[config.mk]
export PLATFORM = asap7
export DESIGN_NAME = dbctr_core
export DESIGN_NICKNAME = d
export VERILOG_FILES = /design/src/rtl/dbctr_core.sv
export SDC_FILE = /design/constraint.sdc
export NUM_CORES = 1
export LEC_CHECK = 0
export BUFFER_PORTS_ARGS = -buffer_cell BUFx4_ASAP7_75t_R
export CAP_MARGIN = 20
export CELL_PAD_IN_SITES_DETAIL_PLACEMENT = 1
export CELL_PAD_IN_SITES_GLOBAL_PLACEMENT = 1
export CORE_MARGIN = 0.5
export CORE_UTILIZATION = 44
export CORNER = TC
export CTS_CLUSTER_DIAMETER = 20
export DETAILED_ROUTE_END_ITERATION = 10
export PLACE_DENSITY = 0.82
export SLEW_MARGIN = 20
export SYNTH_ARGS = -nofsm -noshare
export SYNTH_HDL_FRONTEND = slang
export SYNTH_SLANG_ARGS = --single-unit
[constraint.sdc]
# times in ps, capacitances in fF
create_clock -name clock -period 420 [get_ports clock]
set_clock_uncertainty 20 [all_clocks]
set_input_delay 84 -clock clock [delete_from_list [all_inputs] [get_ports clock]]
set_output_delay 84 -clock clock [all_outputs]
set_load 1 [all_outputs]
[src/rtl/dbctr_core.sv]
// dbctr_core: debounced up/down/load counter.
// A command fires once after MIN_HOLD consecutive high samples and then
// waits for every button to be released before another press is accepted.
// Reset itself is acknowledged with a single ack on the first edge after
// release, so each accepted operation yields exactly one ack.
module dbctr_core #(
  parameter int WIDTH    = 4,
  parameter int MIN_HOLD = 4
) (
  input  logic             clock,
  input  logic             reset,
  input  logic             up,
  input  logic             down,
  input  logic             load,
  input  logic [WIDTH-1:0] value,
  output logic [WIDTH-1:0] counter,
  output logic             ack
);

  localparam int HOLD_W = $clog2(MIN_HOLD + 1);

  typedef enum logic [1:0] {
    IDLE         = 2'd0,
    COUNT        = 2'd1,
    WAIT_RELEASE = 2'd2
  } state_t;

  typedef enum logic [1:0] {
    CMD_NONE = 2'd0,
    CMD_UP   = 2'd1,
    CMD_DOWN = 2'd2,
    CMD_LOAD = 2'd3
  } cmd_t;

  state_t            state, stateNext;
  cmd_t              cmd, cmdNext;
  cmd_t              sel;
  logic [HOLD_W-1:0] holdCnt, holdNext;
  logic [WIDTH-1:0]  counterNext;
  logic              ackNext;
  logic              rstPending, rstPendingNext;
  logic              anyButton;

  // Pick this edge's command by priority: load, then down, then up.
  always_comb begin
    sel = CMD_NONE;
    if (load)
      sel = CMD_LOAD;
    else if (down)
      sel = CMD_DOWN;
    else if (up)
      sel = CMD_UP;
  end

  assign anyButton = up | down | load;

  // State register; reset parks in WAIT_RELEASE so a held button cannot fire.
  always_ff @(posedge clock or posedge reset) begin
    if (reset) begin
      state      <= WAIT_RELEASE;
      cmd        <= CMD_NONE;
      holdCnt    <= '0;
      counter    <= '0;
      ack        <= 1'b0;
      rstPending <= 1'b1;
    end else begin
      state      <= stateNext;
      cmd        <= cmdNext;
      holdCnt    <= holdNext;
      counter    <= counterNext;
      ack        <= ackNext;
      rstPending <= rstPendingNext;
    end
  end

  // Debounce FSM: count matching samples, fire once, then wait for release.
  always_comb begin
    stateNext      = state;
    cmdNext        = cmd;
    holdNext       = holdCnt;
    counterNext    = counter;
    ackNext        = 1'b0;
    rstPendingNext = 1'b0;

    if (rstPending)
      ackNext = 1'b1;

    unique case (state)
      IDLE: begin
        if (sel != CMD_NONE) begin
          stateNext = COUNT;
          cmdNext   = sel;
          holdNext  = HOLD_W'(1);
        end
      end

      COUNT: begin
        if (sel == CMD_NONE) begin
          stateNext = IDLE;
          holdNext  = '0;
        end else if (sel != cmd) begin
          cmdNext  = sel;
          holdNext = HOLD_W'(1);
        end else if (holdCnt == HOLD_W'(MIN_HOLD - 1)) begin
          stateNext = WAIT_RELEASE;
          holdNext  = '0;
          ackNext   = 1'b1;
          case (cmd)
            CMD_UP:   counterNext = counter + WIDTH'(1);
            CMD_DOWN: counterNext = counter - WIDTH'(1);
            CMD_LOAD: counterNext = value;
            default:  counterNext = counter;
          endcase
        end else begin
          holdNext = holdCnt + HOLD_W'(1);
        end
      end

      WAIT_RELEASE: begin
        if (!anyButton)
          stateNext = IDLE;
      end

      default: begin
        stateNext = WAIT_RELEASE;
        holdNext  = '0;
      end
    endcase
  end

endmodule

# Word-level counts from Yosys, hierarchy flattened
# Index checks and enable logic that the tools add are counted.
dict set report classes {
  add_sub_neg 3
  n_eq_ne 13
  mux 24
  bitwise 5
  n_reduce_logical 9
}
# op count
set op_table {}
lappend op_table {{two-way mux 2 bit} 10}
lappend op_table {{two-way mux 3 bit} 4}
lappend op_table {{case mux 4 bit (3 select lines)} 1}
lappend op_table {{case mux 3 bit (3 select lines)} 1}
lappend op_table {{inequality test 2 bit (second input constant)} 4}
lappend op_table {{AND reduction 4 bit} 2}
lappend op_table {{equality test 2 bit (second input constant)} 3}
lappend op_table {{two-way mux 1 bit} 6}
lappend op_table {{inequality test 3 bit (second input constant)} 2}
lappend op_table {{case mux 2 bit (3 select lines)} 1}
lappend op_table {{AND reduction 5 bit} 1}
lappend op_table {{adder 4 x 1 -> 4 bit (second input constant)} 1}
lappend op_table {{equality test 2 x 1 -> 1 bit (second input constant)} 2}
lappend op_table {{zero test 2 bit} 2}
lappend op_table {{case mux 2 bit (2 select lines)} 1}
lappend op_table {{nonzero test 2 bit} 2}
lappend op_table {{subtractor 4 x 1 -> 4 bit (second input constant)} 1}
lappend op_table {{adder 3 x 1 -> 3 bit (second input constant)} 1}
lappend op_table {{equality test 3 x 2 -> 1 bit (second input constant)} 1}
lappend op_table {{NOT 1 bit} 3}
lappend op_table {{nonzero test 3 bit} 1}
lappend op_table {{inequality test 2 bit} 1}
lappend op_table {{OR 1 bit} 2}
lappend op_table {{AND reduction 2 bit} 1}
dict set report word_totals {
  reg_bits 13
  in_bits 9
  elab_cells 60
}

# Depth between registers and ports, before layout
# Gate-level depths: netlist (run 1).
dict set report depth {
  depth_word 7
  ltp_mapped 9
}

# Least setup slack after synthesis (run 1)
# Ideal clock, no wire load.
dict set report synth_timing {
  path_type {reg-to-reg}
  start {reg cmd[1]}
  end {reg counter[2]}
  arrival_time_ps 273.7
  t_required_ps 373.8
  path_slack_ps 100.1
  stages_incl_launch_ff 10
  path_buffers 0
  path_cell_list {DFFASRHQNx1 -> INVx4 -> AND2x2 -> FAx1 -> XNOR2x2 -> NAND2x1 -> OA211x2 -> AO21x1 -> AND3x1 -> AOI21x1}
}
dict set report synth_between {
  elab_chain_cells 3
}
# item line_no
set synth_lines {}
lappend synth_lines {{start: declaration} 36} ;# cmd_t cmd, cmdNext;
lappend synth_lines {{start signal: assignment} 68} ;# cmd <= cmdNext;
lappend synth_lines {{equality test 2 bit (tied with other cells)} 108} ;# case (cmd)
lappend synth_lines {{nonzero test 3 bit (no source line) / NOT 1 bit (equally long branches)} -}
lappend synth_lines {{AND reduction 5 bit (no source line)} -}
lappend synth_lines {{end signal: assignment} 70} ;# counter <= counterNext;
lappend synth_lines {{end: declaration} 16} ;# output logic [WIDTH-1:0] counter,
# Parallel ways exist; a longest one is shown, timed or not.
# A chain may end at the register's enable or synchronous reset.

# Final worst setup path (run 1)
# Same ends and word-level chain as after synthesis.

==> results.py, run 1 <==
metrics = {
    "finish": {
        "final_cells": 158,
        "area_growth_pct": 26.74,
        "nets": 131,
        "n_antenna_cell": 0,
        "fill_cells": 206,
        "final_layout_size_suffix_gt1_frac": 0.3167,
    },
    "global_route": {
        "grt-busiest-layer": "M2",
        "gr-total-overflow": 0,
        "m3_usage": 0.1621,
        "grt_use_m2": 0.2123,
        "grt_max_degree": 14,
        "first_global_vias": 882,
        "grtUsagem4": 0.01510,
        "gr-usage-all-layers": 0.08576,
        "grt_pass1_wl_um": 397,
    },
    "worst_setup_path": {
        "startpoint_type": "flop",
        "arrival_ps": 338,
        "crit_required_ps": 424,
        "worst-path-max-fanout": 8,
        "worst_path_max_delay_cell": "DFFASRHQNx1",
        "endpoint_kind": "flop",
        "critical_path_class": "flop to flop",
        "r2r-end": "counter[2]$_DFFE_PP0P_",
        "timing.rr.start": "cmd[1]$_DFFE_PP0P_",
        "slowest_delay_ps": 89,
        "regToRegSetupSlack_ps": 86,
        "crit_chain": "INVx4 -> AND2x2 -> FAx1 -> XNOR2x2 -> NAND2x1 -> OA211x2 -> AO21x1 -> AND3x1 -> AOI21x1",
        "rr_worst_depth": 9,
    },
    "sta": {
        "fin_setup_tns_ps": 0,
        "setup_viol": 0,
        "slew-limit-headroom": 0.6360,
        "tightest_slew_ps": 116.5,
        "hold_viol": 0,
        "rsz0062_at_grt": "no",
        "final_max_slew_viol_count": 0,
        "final.period_utilization": 0.7953,
        "max_freq_ghz": 2.994,
        "layout_min_cycle_time_ps": 334.0,
    },
    "drt": {
        "drt-total-wl_um": 232,
        "remaining_drc_errors": 0,
        "ant_nets": 0,
        "wire_per_inst_um": 1.468,
        "dr.pass1.iters": 2,
        "wl_m2_um": 95,
        "via_per_inst": 5.722,
        "vias": 904,
        "drt_iter0_drc": 22,
        "m3_wirelength_um": 114,
        "wl_m4_um": 12,
    },
    "placed_design": {
        "dp_cells": 154,
        "portBuffers": 13,
        "place_congestion": 0.4905,
        "dpl.hpwl_um": 180.9,
    },
    "clock_tree": {
        "cts.clk_slew.worst_paths_ps": 25,
        "cts-root-buf": "BUFx2",
        "cts_setup_buffers": 0,
        "htreeDepth": 1,
        "cts_hold_buffers": 0,
        "cts_tree": "done",
        "cts-resized-gates": 0,
        "clock_latency_ps": 42,
        "clockBufferDepth": 2,
        "cts-buffers-inserted": 3,
        "clock_sinks": 13,
    },
    "min_path": {
        "hold_path.class": "flop to flop",
        "min_to": "ack$_DFF_PP0_",
        "hold_path_depth": 1,
        "hp-start": "rstPending$_DFF_PP1_",
    },
    "floorplan": {
        "die_w_um": 6.256,
        "core_um2": 26.59,
        "fp-row-count": 19,
        "pin_count": 14,
        "die-area_um2": 39.14,
        "start_util": 0.4572,
        "die_y_um": 6.256,
    },
    "synthesis": {
        "syn_area_per_cell_um2": 0.1336,
        "synth_seq_cells": 13,
        "netlist_instances": 91,
        "synth.yosys.seq_area_share": 0.4053,
        "synth_cell_types": 27,
        "syn_area_um2": 12.16,
        "yosysWarningCount": 1,
    },
    "power": {
        "leakage_nw": 10.15,
        "power_density_nw_per_um2": 14320,
        "totalPowerFinal_mw": 0.2206,
        "ir_drop_uv": 5268,
    },
    "status": {
        "outcome": "complete, no violations",
    },
    "run": {
        "cap_violations": 0,
    },
}
## cells by family after synthesis
kind of cell	after synthesis	synth area share
AND/OR/NAND/NOR	31	0.2578
other	2	0.007194
buffers and inverters	16	0.06475
flip-flops	13	0.4053
XOR/XNOR	1	0.01319
adder cells (fa/ha/maj)	1	0.01679
AO/OA/AOI/OAI	27	0.2350
## flip-flops by register name (all words and copies together) (netlist names)
name / count
cmd: 2
rstPending: 1
holdCnt: 3
ack: 1
state: 2
counter: 4
## cells in the mapped netlist
cell         count  share of area
AND3x4           1          0.017
INVx1           14          0.050
OR3x1            1         0.0072
NAND2x2          1          0.012
TIELOx1          1         0.0036
XNOR2x2          1          0.013
AND2x4           1          0.012
OAI22x1          1          0.012
DFFASRHQNx1     13           0.41
AND5x1           1         0.0096
OR2x4            1         0.0096
AO221x1          1          0.012
AO21x1           9          0.065
AND3x1           5          0.036
AND4x2           1         0.0096
TIEHIx1          1         0.0036
INVx4            2          0.014
AND2x2           3          0.022
OR4x1            3          0.025
OA211x2          2          0.019
AND4x1           4          0.034
AOI21x1          5          0.048
NOR2x1           4          0.029
FAx1             1          0.017
AOI22x1          1          0.012
NAND2x1          5          0.036
OA21x2           8          0.067
## power breakdown
group          internal [mW]  switching (mW)  total, mW
logic                 0.0647          0.0590      0.124
registers             0.0543          0.0211     0.0753
clock network        0.00967          0.0118     0.0215
## placed cells by master, fill, tap and decap left out, types with 2 or more instances in the layout
cell / Yosys / layout
INVx1: 14 / 14
DFFASRHQNx1: 13 / 13
TIEHIx1: 1 / 13
BUFx4: 0 / 13
AO21x1: 9 / 9
OA21x2: 8 / 8
AND3x1: 5 / 5
AOI21x1: 5 / 5
NAND2x1: 5 / 5
AND4x1: 4 / 4
NOR2x1: 4 / 4
BUFx2: 0 / 4
AND2x2: 3 / 3
OR4x1: 3 / 3
INVx4: 2 / 2
OA211x2: 2 / 2
## layer usage
| metal | part of all wire | vias up |
|---|---|---|
| M1 | - | 356 |
| M2 | 0.41 | 504 |
| M3 | 0.49 | 33 |
| M4 | 0.052 | 11 |
| M5 | 0.039 | 0 |
| M6 | 0 | 0 |
| M7 | 0 | - |
## worst max path at each step
stage	cells after the start	slack [ps]	startpoint	endpoint
4_1_cts	9	86	cmd[1]$_DFFE_PP0P_	counter[2]$_DFFE_PP0P_
2_1_floorplan	9	100	cmd[1]$_DFFE_PP0P_	counter[2]$_DFFE_PP0P_
5_1_grt	9	74	cmd[1]$_DFFE_PP0P_	counter[2]$_DFFE_PP0P_
3_3_place_gp	9	91	cmd[1]$_DFFE_PP0P_	counter[2]$_DFFE_PP0P_
3_5_place_dp	9	84	cmd[1]$_DFFE_PP0P_	counter[2]$_DFFE_PP0P_
6_report	9	86	cmd[1]$_DFFE_PP0P_	counter[2]$_DFFE_PP0P_
## through the flow
step	hold slack [ps]	cell area, um^2	utilization	worst slack [ps]
final	29.43	15.41	0.5795	85.99
after global routing	29.97	15.41	0.5795	74.03
after CTS	29.91	15.41	0.5795	86.22
after detailed placement	30.90	15.12	0.5685	83.73
after global placement	30.18	15.12	0.5685	91.41
after floorplan	29.98	12.68	-	100.1
## area by class of cell
cell class,count,area (um^2),area share
tie,14,0.6124,0.03973
timing repair buffer,13,1.327,0.08609
multi-input combinational,60,6.357,0.4125
inverter,16,0.7873,0.05109
clock buffer,4,0.2916,0.01892
tap,38,1.108,0.07190
sequential,13,4.928,0.3198
## critical path: cells and delay by family (launching register included)
kind / cells / cell delay, ps
AOI/OAI and AO/OA: 3 / 71
xor gates and xnor gates: 1 / 36
adders and majority gates: 1 / 20
buffers and inverters: 1 / 22
DFF: 1 / 89
and+or+nand+nor: 3 / 56
Note: power is estimated with default switching activity, not from simulation.
==> run 2, diff against run 1 <==
- CORE_UTILIZATION: 44 -> 40
- PLACE_DENSITY: 0.82 -> 0.79
- clock period: 420 -> 290 ps (I/O delays scaled with it)
==> run 2 against run 1 <==
  * The flow now finishes with violations (negative setup slack)
  * Wire length increased by 9.1%
  * Utilization shrank 0.38 points
  * Via count is 8.8% higher
  * Largest cell class unchanged
  * Sequential share of layout area decreased by 2.9 points
  * Combinational power is 90% higher
==> results.py, run 2 (same netlist as run 1, synthesis figures left out) <==
metrics = {
    "power": {
        "clock_power_share": 0.084,
        "p_switching_mw": 0.1448,
        "totalPowerFinal_mw": 0.3643,
        "leakage_nw": 12.35,
        "ir_drop_uv": 9904,
        "power_density_nw_per_um2": 21480,
        "p_int_mw": 0.2195,
        "p_seq_frac": 0.268,
        "netSwitchingFraction": 0.3974,
        "p_comb_frac": 0.649,
    },
    "finish": {
        "final_cells": 175,
        "fill_cells": 242,
        "area_growth_pct": 39.44,
        "largest-register": "counter",
        "final_layout_size_suffix_gt1_frac": 0.3926,
        "reg_top3": "counter x4, holdCnt x3",
        "seq_area_um2": 4.928,
        "nets": 146,
        "mostFrequentLayoutCells": "14 x INVx1, 14 x BUFx3, 13 x DFFASRHQNx1, 13 x TIEHIx1, 13 x BUFx4",
        "multiInputGateArea_um2": 6.474,
        "n_antenna_cell": 0,
        "largest_register_ffs": 4,
    },
    "global_route": {
        "grt_pass1_wl_um": 438,
        "grt_max_degree": 14,
        "gr-usage-all-layers": 0.08292,
        "gr-total-overflow": 0,
        "first_global_vias": 954,
    },
    "floorplan": {
        "die_w_um": 6.513,
        "start_util": 0.4129,
        "core_um2": 29.45,
        "die-area_um2": 42.42,
        "die_y_um": 6.513,
        "fp-row-count": 20,
        "pin_count": 14,
    },
    "drt": {
        "wl_m2_um": 89,
        "vias": 984,
        "dr.pass1.iters": 2,
        "ant_nets": 0,
        "drt-total-wl_um": 253,
        "drt_iter0_drc": 9,
        "m3_wirelength_um": 142,
        "via_per_inst": 5.623,
        "wl_m4_um": 14,
        "remaining_drc_errors": 0,
        "wire_per_inst_um": 1.446,
    },
    "worst_setup_path": {
        "regToRegSetupSlack_ps": -9,
        "r2r-end": "counter[2]$_DFFE_PP0P_",
        "worst-path-max-fanout": 2,
        "startpoint_type": "flop",
        "worst_path_max_delay_cell": "DFFASRHQNx1",
        "slowest_delay_ps": 74,
        "crit_chain": "INVx4 -> AND2x4 -> FAx1 -> XNOR2x2 -> NAND2x1 -> OA211x2 -> AO21x1 -> AND3x1 -> AOI21x1",
        "arrival_ps": 303,
        "critical_path_class": "flop to flop",
        "rr_worst_depth": 9,
        "crit_required_ps": 294,
        "endpoint_kind": "flop",
        "timing.rr.start": "cmd[1]$_DFFE_PP0P_",
    },
    "sta": {
        "hold_viol": 0,
        "setup_viol": 1,
        "max_freq_ghz": 3.344,
        "fin_setup_tns_ps": -9.059,
        "tightest_slew_ps": 115.8,
        "final.period_utilization": 1.031,
        "slew-limit-headroom": 0.6382,
        "final_max_slew_viol_count": 0,
        "rsz0062_at_grt": "yes",
        "worst_slack_ps": -9.059,
        "layout_min_cycle_time_ps": 299.1,
    },
    "clock_tree": {
        "cts_hold_buffers": 0,
        "htreeDepth": 1,
        "cts-buffers-inserted": 3,
        "cts.clk_slew.worst_paths_ps": 23,
        "cts-root-buf": "BUFx2",
        "clockBufferDepth": 2,
        "clock_latency_ps": 41,
        "cts_tree": "done",
        "clock_sinks": 13,
    },
    "run": {
        "cap_violations": 0,
    },
    "placed_design": {
        "dpl.hpwl_um": 207.4,
        "portBuffers": 13,
        "place_congestion": 0.4740,
        "pre_cts_slack_ps": -9.207,
        "dp_cells": 169,
    },
    "min_path": {
        "hold_path.class": "input pin to async pin",
    },
    "status": {
        "outcome": "finished, violations left",
        "failed_checks": "negative setup slack",
    },
}
## run 2: layout make-up
class | count | share of cell area
tap | 40 | 0.06879
tie | 14 | 0.03611
multi-input combinational | 60 | 0.3818
inverter | 16 | 0.04643
clock buffer | 4 | 0.01720
sequential | 13 | 0.2906
timing repair buffer | 28 | 0.1591
## run 2: worst max path at each step
stage	depth (start not counted)	to	slack [ps]	from
6_report	9	counter[2]$_DFFE_PP0P_	-9	cmd[1]$_DFFE_PP0P_
5_1_grt	9	counter[2]$_DFFE_PP0P_	-19	cmd[1]$_DFFE_PP0P_
4_1_cts	9	counter[2]$_DFFE_PP0P_	-9	cmd[1]$_DFFE_PP0P_
3_5_place_dp	9	counter[2]$_DFFE_PP0P_	-9	cmd[1]$_DFFE_PP0P_
3_3_place_gp	9	counter[2]$_DFFE_PP0P_	-10	cmd[1]$_DFFE_PP0P_
2_1_floorplan	9	counter[2]$_DFFE_PP0P_	-27	cmd[1]$_DFFE_PP0P_
## run 2: worst max-delay path: cells and delay by family (launching register included)
kind / cells / cell delay [ps]
flops: 1 / 74
compound gates: 3 / 71
simple gates: 3 / 49
xor+xnor: 1 / 36
fa+ha+maj: 1 / 17
buf+inv: 1 / 13
## run 2: power groups by stage
stage	combinational (mW)	sequential [mW]	clock, mW
6_report	0.236	0.0975	0.0305
5_1_grt	0.248	0.0988	0.0331
4_1_cts	0.229	0.0975	0.0318
3_5_place_dp	0.228	0.0992	0
3_3_place_gp	0.225	0.0984	0
2_1_floorplan	0.152	0.106	0
## run 2: what timing repair did
item / CTS / global route
resized for setup: 0 / 1
pin swaps: 1 / 5
endpoints found under the setup margin: 1 / 5
setup buffers: 0 / 2
## run 2: through the flow
| step | hold WS, ps | instance area, um^2 | util |
|---|---|---|---|
| 2_1_floorplan | 29.98 | 12.74 | - |
| 3_3_place_gp | 31.77 | 16.43 | 0.5579 |
| 3_5_place_dp | 32.24 | 16.43 | 0.5579 |
| 4_1_cts | 26.52 | 16.72 | 0.5678 |
| 5_1_grt | 28.31 | 16.96 | 0.5757 |
| 6_report | 26.84 | 16.96 | 0.5757 |
## run 2: layer usage
layer / GRT usage / share of wire
M7: 0 / 0
M6: 0 / 0
M5: 0.03296 / 0.028
M4: 0.01904 / 0.055
M3: 0.1838 / 0.56
M2: 0.1670 / 0.35
==> run 3, diff against run 2 <==
- CORE_MARGIN: 0.5 -> 2
==> run 3 against run 2 <==
  * The flow still finishes with violations (negative setup slack)
  * Count of clock-buffer cells in the layout is the same
  * Global-route usage fell by 4.2 points
  * Combinational power about the same
  * Register-to-register slack better by 4 ps
  * Total power rose by 3.2%
==> results.py, run 3 (same netlist as run 1, synthesis figures left out) <==
metrics = {
    "floorplan": {
        "pin_count": 14,
        "start_util": 0.4346,
        "die_w_um": 9.513,
        "fp-row-count": 19,
        "core_um2": 27.98,
        "die_y_um": 9.513,
        "die-area_um2": 90.50,
    },
    "drt": {
        "drt_iter0_drc": 17,
        "ant_nets": 0,
        "via_per_inst": 5.645,
        "vias": 971,
        "remaining_drc_errors": 0,
        "drt-total-wl_um": 285,
        "wire_per_inst_um": 1.657,
        "dr.pass1.iters": 2,
    },
    "placed_design": {
        "place_congestion": 0.4842,
        "portBuffers": 13,
        "dpl.hpwl_um": 228.5,
    },
    "power": {
        "p_switching_mw": 0.1469,
        "p_int_mw": 0.2289,
        "power_density_nw_per_um2": 22160,
        "p_seq_frac": 0.261,
        "clock_power_share": 0.115,
        "netSwitchingFraction": 0.3909,
        "totalPowerFinal_mw": 0.3758,
        "ir_drop_uv": 10290,
        "leakage_nw": 12.61,
        "p_comb_frac": 0.624,
    },
    "clock_tree": {
        "clock_latency_ps": 42,
        "clock_sinks": 13,
        "cts_tree": "done",
        "cts.clk_slew.worst_paths_ps": 26,
        "htreeDepth": 1,
        "cts-buffers-inserted": 3,
        "cts-root-buf": "BUFx2",
        "clockBufferDepth": 2,
    },
    "finish": {
        "multiInputGateArea_um2": 6.474,
        "mostFrequentLayoutCells": "13 x INVx1, 13 x DFFASRHQNx1, 13 x TIEHIx1, 13 x BUFx4, 13 x BUFx3",
        "largest_register_ffs": 4,
        "nets": 145,
        "seq_area_um2": 4.928,
        "fill_cells": 215,
        "fin_util": 0.6060,
        "reg_top3": "counter x4, holdCnt x3",
        "final_layout_size_suffix_gt1_frac": 0.3955,
        "largest-register": "counter",
        "area_growth_pct": 39.44,
        "n_antenna_cell": 0,
    },
    "worst_setup_path": {
        "critical_path_class": "flop to flop",
        "worst-path-max-fanout": 2,
        "endpoint_kind": "flop",
        "startpoint_type": "flop",
        "crit_required_ps": 297,
        "regToRegSetupSlack_ps": -5,
        "arrival_ps": 302,
    },
    "sta": {
        "final_max_slew_viol_count": 0,
        "setup_viol": 1,
        "tightest_slew_ps": 118.9,
        "worst_slack_ps": -4.952,
        "final.period_utilization": 1.017,
        "slew-limit-headroom": 0.6283,
        "max_freq_ghz": 3.390,
        "rsz0062_at_grt": "yes",
        "layout_min_cycle_time_ps": 295.0,
        "hold_viol": 0,
    },
    "status": {
        "outcome": "finished, violations left",
        "failed_checks": "negative setup slack",
    },
    "global_route": {
        "first_global_vias": 1015,
        "grt_max_degree": 14,
        "gr-usage-all-layers": 0.04099,
        "gr-total-overflow": 0,
        "grt_pass1_wl_um": 471,
    },
    "run": {
        "cap_violations": 0,
    },
    "min_path": {
        "hold_path.class": "input pin to async pin",
    },
}
run 3: area by class of cell:
class / count / share of cell area
Timing Repair Buffer: 27 / 0.1539
Inverter: 16 / 0.04729
Multi-Input combinational cell: 60 / 0.3818
Tie cell: 14 / 0.03611
Tap cell: 38 / 0.06535
Clock buffer: 4 / 0.02494
Sequential cell: 13 / 0.2906
run 3: critical path, cell delays in order (launching register included):
cell and delay [ps]:
DFFASRHQNx1 75, INVx4 13, AND2x4 21, FAx1 18
XNOR2x2 36, NAND2x1 9, OA211x2 34, AO21x1 23
AND3x1 18, AOI21x1 12
run 3: path summary, 6_finish.rpt:
path                                            from                     end  depth (start not counted)
max in group asynchronous                      reset    state[1]$_DFFE_PP1P_                          2
worst max register to register    cmd[1]$_DFFE_PP0P_  counter[2]$_DFFE_PP0P_                          9
worst min register to register  rstPending$_DFF_PP1_           ack$_DFF_PP0_                          1
worst min-delay path                           reset  holdCnt[0]$_DFFE_PP0P_                          2
min in group clock              rstPending$_DFF_PP1_           ack$_DFF_PP0_                          1
worst max-delay path              cmd[1]$_DFFE_PP0P_  counter[2]$_DFFE_PP0P_                          9
run 3: timing repair:
item | in CTS | in global routing
endpoints found under the setup margin | 3 | 5
setup buffers | 1 | 1
gates resized for setup | 1 | 1
pin swaps | 5 | 3
hold buffers | 0 | 0
endpoints found under the hold margin | 0 | 0
run 3: power groups by stage:
stage / Clock [mW] / Sequential (mW) / Combinational (mW)
CTS: 0.0440 / 0.0978 / 0.232
floorplan: 0 / 0.106 / 0.152
finish: 0.0433 / 0.0981 / 0.234
global placement: 0 / 0.0985 / 0.224
global route: 0.0458 / 0.0994 / 0.245
detailed placement: 0 / 0.0994 / 0.226
run 3: routing by layer:
metal  track usage  share of wire  routed length, um
M2         0.07898           0.35                101
M7               0              0                  0
M5         0.01926          0.053                 15
M6               0              0                  0
M3         0.08845           0.54                153
M4         0.01178          0.056                 16
run 3: stage by stage:
stage                     setup TNS [ps]  std cells  setup WS, ps  area (um^2)  hold slack [ps]
after CTS                         -7.142        171        -5.692        16.85            26.13
final                             -4.952        172        -4.952        16.96            25.71
after global placement            -2.348        166        -2.348        16.29            30.46
after global routing              -28.80        172        -12.02        16.96            26.00
after floorplan                   -27.25        103        -27.25        12.74            29.98
after detailed placement          -8.481        166        -8.094        16.29            30.81
